File: config.mk
export PLATFORM = ihp-sg13g2
export DESIGN_NAME = pa_sysmap_cfg_flat
export DESIGN_NICKNAME = d
export VERILOG_FILES = /design/src/rtl/pa_sysmap_cfg_if.sv /design/src/rtl/pa_sysmap_cfg.sv /design/src/flat_wrapper.sv
export SDC_FILE = /design/constraint.sdc
export NUM_CORES = 1
export LEC_CHECK = 0
export BUFFER_PORTS_ARGS = -buffer_cell sg13g2_buf_2
export CORE_ASPECT_RATIO = 1.5
export CORE_MARGIN = 22
export CORE_UTILIZATION = 55
export CTS_CLUSTER_DIAMETER = 30
export DETAILED_ROUTE_END_ITERATION = 8
export PLACE_DENSITY_LB_ADDON = 0.25
export SYNTH_ARGS = -nofsm -noshare
export SYNTH_HDL_FRONTEND = slang
export SYNTH_SLANG_ARGS = --single-unit
File: constraint.sdc
create_clock -name forever_cpuclk -period 5.1 [get_ports forever_cpuclk]
set_clock_uncertainty 0.15 [all_clocks]
set_input_delay 1.02 -clock forever_cpuclk [delete_from_list [all_inputs] [get_ports forever_cpuclk]]
set_output_delay 1.02 -clock forever_cpuclk [all_outputs]
set_load 0.02 [all_outputs]
File: src/rtl/pa_sysmap_cfg_if.sv
// pa_sysmap_cfg_if
//   TCIP sysmap select-window bus between the TCIP bus interface and the
//   sysmap attribute register file.
//   Signals:
//     tcipif_sysmap_sel    access strobe, one cycle per access
//     tcipif_sysmap_addr   byte offset within the sysmap window
//     tcipif_sysmap_write  1=write, 0=read (qualified by sel)
//     tcipif_sysmap_wdata  write data (qualified by sel & write)
//     sysmap_tcipif_cmplt  access complete, one cycle after sel
//     sysmap_tcipif_rdata  read data, valid only while cmplt
//   Modports: master = TCIP bus interface side, slave = sysmap side.
interface pa_sysmap_cfg_if;
    logic        tcipif_sysmap_sel;
    logic [15:0] tcipif_sysmap_addr;
    logic        tcipif_sysmap_write;
    logic [31:0] tcipif_sysmap_wdata;
    logic        sysmap_tcipif_cmplt;
    logic [31:0] sysmap_tcipif_rdata;

    modport master (
        output tcipif_sysmap_sel,
        output tcipif_sysmap_addr,
        output tcipif_sysmap_write,
        output tcipif_sysmap_wdata,
        input  sysmap_tcipif_cmplt,
        input  sysmap_tcipif_rdata
    );

    modport slave (
        input  tcipif_sysmap_sel,
        input  tcipif_sysmap_addr,
        input  tcipif_sysmap_write,
        input  tcipif_sysmap_wdata,
        output sysmap_tcipif_cmplt,
        output sysmap_tcipif_rdata
    );
endinterface

File: src/rtl/pa_sysmap_cfg.sv
// pa_sysmap_cfg
//   System memory-map attribute register file. Holds ENTRY_NUM region upper
//   bounds (ADDR_i, 4 KiB granule) each with a 3-bit attribute (FLG_i), and
//   returns the attribute of the lowest-index region whose bound lies above
//   the lookup address, for both the instruction and the data side.
//   Register map (word access, addr[1:0] ignored, addr[15:8] must be 0):
//     0x8*i+0x0  ADDR_i  bits [31:12] rw
//     0x8*i+0x4  FLG_i   bits [2:0]   rw
//     0xFC       LOCK    bit0, set-only (only with SYSMAP_LOCK_EN)
//   Build option: define SYSMAP_LOCK_EN to add the LOCK register, which
//   blocks all further register writes until reset.
//   Ports:
//     forever_cpuclk   core clock
//     cpurst_b         asynchronous reset, active low
//     tcip             sysmap select-window bus (slave modport)
//     ifu_sysmap_pa    instruction-side lookup address
//     sysmap_ifu_attr  {so, cacheable, bufferable} for ifu_sysmap_pa
//     lsu_sysmap_pa    data-side lookup address
//     sysmap_lsu_attr  {so, cacheable, bufferable} for lsu_sysmap_pa
module pa_sysmap_cfg #(
    parameter int unsigned ENTRY_NUM    = 8,
    parameter logic [2:0]  DEFAULT_ATTR = 3'b100
) (
    input  logic                   forever_cpuclk,
    input  logic                   cpurst_b,
    pa_sysmap_cfg_if.slave         tcip,
    input  logic [31:0]            ifu_sysmap_pa,
    output logic [2:0]             sysmap_ifu_attr,
    input  logic [31:0]            lsu_sysmap_pa,
    output logic [2:0]             sysmap_lsu_attr
);

    logic        sel;
    logic        wr;
    logic [15:0] acc_addr;
    logic [31:0] wdata;

    assign sel      = tcip.tcipif_sysmap_sel;
    assign wr       = tcip.tcipif_sysmap_write;
    assign acc_addr = tcip.tcipif_sysmap_addr;
    assign wdata    = tcip.tcipif_sysmap_wdata;

    logic       page_hit;
    logic [4:0] acc_idx;
    logic       acc_flg;
    logic       lock;
    logic       wr_en;

    assign page_hit = (acc_addr[15:8] == 8'h00);
    assign acc_idx  = acc_addr[7:3];
    assign acc_flg  = acc_addr[2];
    assign wr_en    = sel & wr & page_hit & ~lock;

    logic [19:0] addr_q [ENTRY_NUM];
    logic [19:0] addr_d [ENTRY_NUM];
    logic [2:0]  flg_q  [ENTRY_NUM];
    logic [2:0]  flg_d  [ENTRY_NUM];
    logic        cmplt_q, cmplt_d;
    logic [31:0] rdata_q, rdata_d;

`ifdef SYSMAP_LOCK_EN
    logic lock_hit;
    logic lock_q, lock_d;

    assign lock_hit = page_hit & (acc_addr[7:2] == 6'h3F);
    assign lock     = lock_q;
    // wr_en already excludes the locked state, so LOCK can only go 0->1
    assign lock_d   = lock_q | (wr_en & lock_hit & wdata[0]);

    always_ff @(posedge forever_cpuclk or negedge cpurst_b) begin
        if (!cpurst_b) begin
            lock_q <= 1'b0;
        end else begin
            lock_q <= lock_d;
        end
    end
`else
    assign lock = 1'b0;
`endif

    // Register write decode
    always_comb begin
        for (int unsigned i = 0; i < ENTRY_NUM; i++) begin
            addr_d[i] = addr_q[i];
            flg_d[i]  = flg_q[i];
            if (wr_en && (acc_idx == 5'(i))) begin
                if (acc_flg) begin
                    flg_d[i] = wdata[2:0];
                end else begin
                    addr_d[i] = wdata[31:12];
                end
            end
        end
    end

    // Read mux uses pre-write register values, so a same-edge write is not seen
    always_comb begin
        rdata_d = '0;
        if (sel && !wr && page_hit) begin
            for (int unsigned i = 0; i < ENTRY_NUM; i++) begin
                if (acc_idx == 5'(i)) begin
                    rdata_d = acc_flg ? {29'd0, flg_q[i]} : {addr_q[i], 12'd0};
                end
            end
`ifdef SYSMAP_LOCK_EN
            if (lock_hit) begin
                rdata_d = {31'd0, lock_q};
            end
`endif
        end
    end

    assign cmplt_d = sel;

    always_ff @(posedge forever_cpuclk or negedge cpurst_b) begin
        if (!cpurst_b) begin
            for (int unsigned i = 0; i < ENTRY_NUM; i++) begin
                addr_q[i] <= (i == ENTRY_NUM - 1) ? 20'hFFFFF : '0;
                flg_q[i]  <= 3'b100;
            end
            cmplt_q <= 1'b0;
            rdata_q <= '0;
        end else begin
            for (int unsigned i = 0; i < ENTRY_NUM; i++) begin
                addr_q[i] <= addr_d[i];
                flg_q[i]  <= flg_d[i];
            end
            cmplt_q <= cmplt_d;
            rdata_q <= rdata_d;
        end
    end

    assign tcip.sysmap_tcipif_cmplt = cmplt_q;
    assign tcip.sysmap_tcipif_rdata = cmplt_q ? rdata_q : '0;

    // Scan from the top entry down so the lowest matching index wins.
    // An ADDR_i of 0 can never satisfy pn < 0, so it never matches.
    function automatic logic [2:0] lookup(input logic [19:0] pn);
        logic [2:0] attr;
        attr = DEFAULT_ATTR;
        for (int unsigned i = ENTRY_NUM; i > 0; i--) begin
            if (pn < addr_q[i-1]) begin
                attr = flg_q[i-1];
            end
        end
        return attr;
    endfunction

    always_comb begin
        sysmap_ifu_attr = lookup(ifu_sysmap_pa[31:12]);
        sysmap_lsu_attr = lookup(lsu_sysmap_pa[31:12]);
    end

    logic unused_bits;
    assign unused_bits = ^{acc_addr[1:0], wdata[11:3], ifu_sysmap_pa[11:0], lsu_sysmap_pa[11:0]};

endmodule

File: src/flat_wrapper.sv
// flat-port wrapper written by rule: the top's interface ports become plain ports
module pa_sysmap_cfg_flat 
#(
    parameter int unsigned ENTRY_NUM    = 8,
    parameter logic [2:0]  DEFAULT_ATTR = 3'b100
)
  (forever_cpuclk, cpurst_b, ifu_sysmap_pa, sysmap_ifu_attr, lsu_sysmap_pa, sysmap_lsu_attr, tcip_tcipif_sysmap_sel, tcip_tcipif_sysmap_addr, tcip_tcipif_sysmap_write, tcip_tcipif_sysmap_wdata, tcip_sysmap_tcipif_cmplt, tcip_sysmap_tcipif_rdata);
  pa_sysmap_cfg_if tcip_i ();
  input  logic forever_cpuclk;
  input  logic cpurst_b;
  input  logic [31:0] ifu_sysmap_pa;
  output logic [2:0] sysmap_ifu_attr;
  input  logic [31:0] lsu_sysmap_pa;
  output logic [2:0] sysmap_lsu_attr;
  input wire logic [$bits(tcip_i.tcipif_sysmap_sel)-1:0] tcip_tcipif_sysmap_sel;
  input wire logic [$bits(tcip_i.tcipif_sysmap_addr)-1:0] tcip_tcipif_sysmap_addr;
  input wire logic [$bits(tcip_i.tcipif_sysmap_write)-1:0] tcip_tcipif_sysmap_write;
  input wire logic [$bits(tcip_i.tcipif_sysmap_wdata)-1:0] tcip_tcipif_sysmap_wdata;
  output wire logic [$bits(tcip_i.sysmap_tcipif_cmplt)-1:0] tcip_sysmap_tcipif_cmplt;
  output wire logic [$bits(tcip_i.sysmap_tcipif_rdata)-1:0] tcip_sysmap_tcipif_rdata;
  assign tcip_i.tcipif_sysmap_sel = tcip_tcipif_sysmap_sel;
  assign tcip_i.tcipif_sysmap_addr = tcip_tcipif_sysmap_addr;
  assign tcip_i.tcipif_sysmap_write = tcip_tcipif_sysmap_write;
  assign tcip_i.tcipif_sysmap_wdata = tcip_tcipif_sysmap_wdata;
  assign tcip_sysmap_tcipif_cmplt = tcip_i.sysmap_tcipif_cmplt;
  assign tcip_sysmap_tcipif_rdata = tcip_i.sysmap_tcipif_rdata;
  pa_sysmap_cfg #(.ENTRY_NUM(ENTRY_NUM), .DEFAULT_ATTR(DEFAULT_ATTR)) u_core (.forever_cpuclk(forever_cpuclk), .cpurst_b(cpurst_b), .tcip(tcip_i), .ifu_sysmap_pa(ifu_sysmap_pa), .sysmap_ifu_attr(sysmap_ifu_attr), .lsu_sysmap_pa(lsu_sysmap_pa), .sysmap_lsu_attr(sysmap_lsu_attr));
endmodule
==> impl_metrics.json, run 1 <==
{
  "gr-total-overflow": 0,
  "postPlaceCellArea_mm2": 0.0289,
  "final.setup.worst_slack_ns": 0.672,
  "power.density_mw_per_mm2": 160,
  "min_period_over_period": 0.868,
  "firstDrtPassIters": 5,
  "nWellTaps": 0,
  "rsz0062_at_grt": "false",
  "netSwitchingPower_uw": 935,
  "ys_types": 38,
  "cp.arrival_ns": 3.26,
  "ir_drop_uv": 5460,
  "area_delta_synth_final_pct": 8.50,
  "syn_area_mm2": 0.0297,
  "nNetsFinal": 2351,
  "grt_usage": 0.142,
  "fin_area_mm2": 0.0322,
  "outcome": "completed",
  "drc_errors": 0,
  "power_frac_comb": 0.062,
  "cap_violations": 0,
  "min_period_ns": 4.43,
  "cts-root-buf": "buf_16",
  "viasPerCell": 7.58,
  "drv_slew": 0,
  "yosys_warnings": 1,
  "cts_buffers": 55,
  "drive_above_1_share": 0.0984,
  "grt_max_degree": 9,
  "required_ns": 3.93,
  "drt-initial-drc-count": 1872,
  "synth-seq-cells": 208,
  "end_kind": "output port",
  "critPathLaunchType": "input port",
  "h-tree-depth": 3,
  "finalSetupTns_ns": 0,
  "min_from": "u_core.flg_q[8]",
  "worstRegToRegCells": 4,
  "fmax_mhz": 226,
  "hold_depth": 2,
  "cts_setup_buffers": 0,
  "vias": 17200,
  "hold_class": "register to register",
  "setup_viol": 0,
  "clkTransAtPathRegs_ns": 0.02,
  "internal-power_mw": 4.21,
  "synthCells": 2226,
  "ant_nets": 0,
  "seq_power_share": 0.416,
  "p_leak_nw": 1530,
  "cts_buffer_depth": 3,
  "pre_cts_slack_ns": 0.753,
  "r2r-end": "u_core.rdata_q[20]",
  "fp.dieH_um": 328,
  "place_congestion": 0.597,
  "grt_pass1_wl_mm": 122,
  "synth_top_flop_cell": "dfrbpq_1",
  "worstSetupPathType": "input port to output port",
  "num_io_pins": 155,
  "core.rowCount": 75,
  "synth.avg_cell_area_um2": 13.3,
  "numClockSinks": 208,
  "switching_share": 0.182,
  "drv_fanout": 0,
  "postCtsHoldBufs": 0,
  "final-hold-violation-count": 0,
  "r2r-start": "u_core.addr_q[8]",
  "p_clk_frac": 0.522,
  "post-dp-hpwl_mm": 67.1,
  "routed_wl_mm": 84.3,
  "cp_max_fo": 7,
  "grt_pass1_vias": 15700,
  "r2r_slack_ns": 3.94,
  "ctsResizeCount": 0,
  "core_area_mm2": 0.0536,
  "min_to": "u_core.flg_q[8]",
  "antenna_found_initial": 0,
  "clk_latency_ns": 0.27,
  "ys_seq_area_frac": 0.343,
  "relSlewSlack": 0.459,
  "portBuffers": 110,
  "start_util": 0.553,
  "dieWidth_um": 234,
  "wire_per_inst_um": 37.2,
  "die_area_mm2": 0.0768,
  "n_antenna_cell": 0,
  "cts_tree": "built",
  "tightest_slew_ns": 1.36
}
-- power groups by stage --
stage	Sequential, mW	Clock (mW)	Combinational (mW)
floorplan	2.16	0	0.210
global placement	2.16	0	0.303
detailed placement	2.16	0	0.309
CTS	2.14	2.69	0.310
global route	2.14	2.75	0.342
finish	2.14	2.69	0.317
-- Yosys cell counts (7+ instances only) --
cell type | count | area share
and3_1 | 7 | 0.0030
nand3b_1 | 10 | 0.0043
buf_2 | 73 | 0.022
and4_1 | 9 | 0.0044
a22oi_1 | 160 | 0.059
o21ai_1 | 242 | 0.074
nor2b_1 | 99 | 0.030
inv_2 | 12 | 0.0029
nand2_1 | 211 | 0.052
nand2b_1 | 117 | 0.036
or2_1 | 14 | 0.0043
nor3_1 | 35 | 0.011
and2_1 | 40 | 0.012
xnor2_1 | 20 | 0.0098
a21o_1 | 19 | 0.0081
nand3_1 | 40 | 0.012
dfrbpq_1 | 208 | 0.34
nor2_1 | 132 | 0.032
a221oi_1 | 64 | 0.031
inv_1 | 127 | 0.023
a21oi_1 | 109 | 0.033
xor2_1 | 36 | 0.018
nor4_1 | 28 | 0.010
mux2_1 | 97 | 0.059
nand4_1 | 45 | 0.017
buf_1 | 209 | 0.051
buf_4 | 30 | 0.015
-- registers in the layout, indices dropped and copies added (netlist names) --
signal	count
u_core.rdata_q	23
u_core.tcip.sysmap_tcipif_cmplt	1
u_core.flg_q	24
u_core.addr_q	160
-- cell usage in the layout (no fill, tap or decap), drive strengths merged, types with 8 or more instances in the layout --
cell type	netlist	routed
mux2	97	97
nand4	45	45
a21o	19	19
buf	322	339
tielo	1	9
nor4	32	32
o21ai	242	242
nor3	37	37
a221oi	64	64
a21oi	110	110
a22oi	160	160
nor2	132	132
or2	14	14
and4	9	9
nand3	40	40
nand3b	10	10
inv	140	156
and2	40	40
nand2	211	211
nand2b	117	117
and3	8	8
dfrbpq	208	208
xor2	36	36
nor2b	101	101
xnor2	20	20
-- routing by layer --
layer / share of wire / vias up / global-route usage / wire, µm
Metal1: - / 7808 / - / -
Metal2: 0.45 / 7888 / 0.365 / 38000
Metal3: 0.38 / 1434 / 0.188 / 32000
Metal4: 0.16 / 62 / 0.0400 / 13700
Metal5: 0.0059 / - / 0.00132 / 499
-- logic make-up (layout without fill, tap and decap cells) --
group,Yosys count,count (layout),synth area share
buf+inv,462,495,0.126
simple gates,807,807,0.238
flops,208,208,0.343
xor+xnor,56,56,0.0274
compound gates,595,595,0.206
other cells,1,9,0.000245
mux,97,97,0.0593
-- critical path: stages --
cell and delay [ns]:
buf_2 0.11, buf_1 0.15, buf_1 0.21, xor2_1 0.13, nor4_2 0.19, nand3_1 0.17
nor3_1 0.18, o21ai_1 0.10, nand3_1 0.18, nand3_1 0.25, or3_1 0.20, or4_1 0.19
o21ai_1 0.05, buf_2 0.12
-- layout make-up --
| cell class | instances | area, µm² |
|---|---|---|
| Inverter | 140 | 789 |
| Sequential cell | 208 | 10200 |
| Tie cell | 9 | 65.3 |
| Timing Repair Buffer | 266 | 2140 |
| Fill cell | 2903 | 21400 |
| Multi-Input combinational cell | 1555 | 15800 |
| Clock buffer | 73 | 3120 |
| Clock inverter | 16 | 143 |
-- worst max path at each step --
stage / cells after the start / endpoint / slack [ns] / start
final: 14 / sysmap_lsu_attr[1] / 0.67 / lsu_sysmap_pa[27]
after global routing: 14 / sysmap_lsu_attr[2] / 0.50 / lsu_sysmap_pa[26]
after CTS: 14 / sysmap_lsu_attr[1] / 0.75 / lsu_sysmap_pa[27]
after detailed placement: 14 / sysmap_lsu_attr[1] / 0.75 / lsu_sysmap_pa[27]
after global placement: 13 / sysmap_lsu_attr[1] / 0.76 / lsu_sysmap_pa[21]
after floorplan: 13 / sysmap_lsu_attr[2] / 1.43 / lsu_sysmap_pa[22]
-- through the flow --
stage	total power, mW	cells	hold WS (ns)	utilization
after detailed placement	2.47	2178	0.153	0.540
after floorplan	2.37	2234	0.122	-
after global placement	2.46	2178	0.148	0.540
after CTS	5.14	2267	0.160	0.601
after global routing	5.24	2267	0.176	0.601
final	5.15	2267	0.158	0.601
No activity file was read; power rests on OpenSTA's default activity.
==> run 2: changes to the inputs <==
==> constraint.sdc (replaced) <==
create_clock -name forever_cpuclk -period 4.45 [get_ports forever_cpuclk]
set_clock_uncertainty 0.15 [all_clocks]
set_input_delay 0.89 -clock forever_cpuclk [delete_from_list [all_inputs] [get_ports forever_cpuclk]]
set_output_delay 0.89 -clock forever_cpuclk [all_outputs]
set_load 0.02 [all_outputs]
==> run 2 against run 1 <==
  * Non-clock buffer count grew 11
  * Final cell count grew 0.53%
  * Die area is the same
  * Combinational power grew 15%
  * Utilization is essentially flat
  * Wire length grew 1.0%
  * Worst setup slack lost 0.31 ns
  * Count of clock-buffer cells in the layout shrank 2
  * Critical path depth shrank 1
  * Total power grew 13%
  * Global-route usage grew 0.13 points
  * Clock power grew 12%
==> impl_metrics.json, run 2 (synthesis results as in run 1) <==
{
  "n_antenna_cell": 0,
  "routed_wl_mm": 85.1,
  "numClockSinks": 208,
  "antenna_found_initial": 0,
  "nWellTaps": 0,
  "cts-root-buf": "buf_16",
  "dr_wl_metal4_mm": 14.2,
  "largest_register_ffs": 160,
  "finish.utilization": 0.601,
  "ant_nets": 0,
  "core_area_mm2": 0.0536,
  "gr-total-overflow": 0,
  "worstRegToRegCells": 4,
  "drv_fanout": 0,
  "core.rowCount": 75,
  "cp_max_fo": 6,
  "setup_viol": 0,
  "tightest_slew_ns": 0.962,
  "cts_tree": "built",
  "cap_violations": 0,
  "clk_latency_ns": 0.29,
  "postCtsHoldBufs": 0,
  "finalSetupTns_ns": 0,
  "hold_depth": 2,
  "min_period_ns": 4.09,
  "hold_class": "register to register",
  "power.total_mw": 5.84,
  "end_kind": "output port",
  "path_cells": "buf_2, buf_1, xor2_1, a221oi_1, nand4_1, nor4_2, a221oi_1, a22oi_1, nand3_1, or3_1, or4_1, o21ai_1, buf_2",
  "regMostFlops": "u_core.addr_q",
  "drive_above_1_share": 0.100,
  "r2r_slack_ns": 3.24,
  "worstSetupPathType": "input port to output port",
  "critPathLaunchType": "input port",
  "clkTransAtPathRegs_ns": 0.02,
  "power.density_mw_per_mm2": 181,
  "grt_usage": 0.144,
  "multiInputGateArea_mm2": 0.0158,
  "relSlewSlack": 0.616,
  "nNetsFinal": 2363,
  "min_period_over_period": 0.919,
  "cts_buffers": 56,
  "grt_max_degree": 9,
  "vias": 17300,
  "cts_buffer_depth": 3,
  "wl_metal2_mm": 38.8,
  "final.setup.worst_slack_ns": 0.360,
  "dieWidth_um": 234,
  "fmax_mhz": 244,
  "min_to": "u_core.flg_q[8]",
  "place_congestion": 0.610,
  "grt_pass1_wl_mm": 123,
  "cp.arrival_ns": 3.05,
  "min_from": "u_core.flg_q[8]",
  "drt-initial-drc-count": 2064,
  "drv_slew": 0,
  "area_delta_synth_final_pct": 8.57,
  "wire_per_inst_um": 37.4,
  "grt_pass1_vias": 15700,
  "fp.dieH_um": 328,
  "final_cell_mix": "o21ai_1, nand2_1, dfrbpq_1",
  "ir_drop_uv": 4500,
  "r2r-end": "u_core.rdata_q[19]",
  "p_leak_nw": 1530,
  "h-tree-depth": 3,
  "reg.largest.list": "u_core.addr_q (160), u_core.flg_q (24), u_core.rdata_q (23)",
  "r2r-start": "u_core.addr_q[7]",
  "num_io_pins": 155,
  "viasPerCell": 7.60,
  "seqCellArea_mm2": 0.0102,
  "portBuffers": 110,
  "drc_errors": 0,
  "rsz0062_at_grt": "false",
  "die_area_mm2": 0.0768,
  "cts_setup_buffers": 0,
  "post-dp-hpwl_mm": 68.2,
  "required_ns": 3.41,
  "ctsResizeCount": 0,
  "final-hold-violation-count": 0,
  "cp_slowest_stage_delay_ns": 0.36,
  "mostFrequentLayoutCell": "o21ai_1",
  "outcome": "completed",
  "wl_metal3_mm": 31.8,
  "fillers": 2914,
  "start_util": 0.553,
  "crit_buf_inv": 3,
  "hold_slack_ns": 0.159,
  "critPathSlowestCell": "nand4_1",
  "critPathTopFamily": "simple AND/OR/NAND/NOR gates",
  "firstDrtPassIters": 5,
  "pre_cts_slack_ns": 0.430
}
-- run 2: cell count changes in the layout (fill, tap and decap cells not counted) --
cell    delta
buf_1      +5
buf_16     -2
buf_2      +6
inv_1      +1
inv_2      +2
-- run 2: stage by stage --
| stage | area [µm²] | std cells |
|---|---|---|
| 2_1_floorplan | 29700 | 2234 |
| 3_3_place_gp | 29000 | 2189 |
| 3_5_place_dp | 29000 | 2189 |
| 4_1_cts | 32200 | 2279 |
| 5_1_grt | 32200 | 2279 |
| 6_report | 32200 | 2279 |
-- run 2: routing by layer --
metal	share of wire	global-route usage
Metal2	0.46	0.376
Metal3	0.37	0.185
Metal4	0.17	0.0383
Metal5	0.0039	0.00118
-- run 2: how the worst max path moves through the flow --
stage | from | to | slack (ns) | cells after the start
2_1_floorplan | lsu_sysmap_pa[22] | sysmap_lsu_attr[2] | 1.04 | 13
3_3_place_gp | lsu_sysmap_pa[23] | sysmap_lsu_attr[1] | 0.46 | 13
3_5_place_dp | lsu_sysmap_pa[23] | sysmap_lsu_attr[1] | 0.43 | 13
4_1_cts | lsu_sysmap_pa[23] | sysmap_lsu_attr[1] | 0.42 | 13
5_1_grt | lsu_sysmap_pa[23] | sysmap_lsu_attr[1] | 0.20 | 13
6_report | lsu_sysmap_pa[23] | sysmap_lsu_attr[1] | 0.36 | 13
-- run 2: cell type report --
| type | count | area share |
|---|---|---|
| multi-input cells | 1555 | 0.489 |
| tie cells | 9 | 0.00203 |
| inverters | 140 | 0.0245 |
| repair buffers | 277 | 0.0693 |
| clock inverters | 19 | 0.00507 |
| clock buffers | 71 | 0.0939 |
| flip-flops and latches | 208 | 0.316 |
-- run 2: worst min-delay path, cell delays in order, from the launching register on --
cell	delay, ns
dfrbpq_1	0.19
nand2_1	0.04
o21ai_1	0.04
-- run 2: power by group --
part / switching, mW / internal (mW)
Sequential: 0.00188 / 2.45
Combinational: 0.247 / 0.118
Clock: 0.821 / 2.19
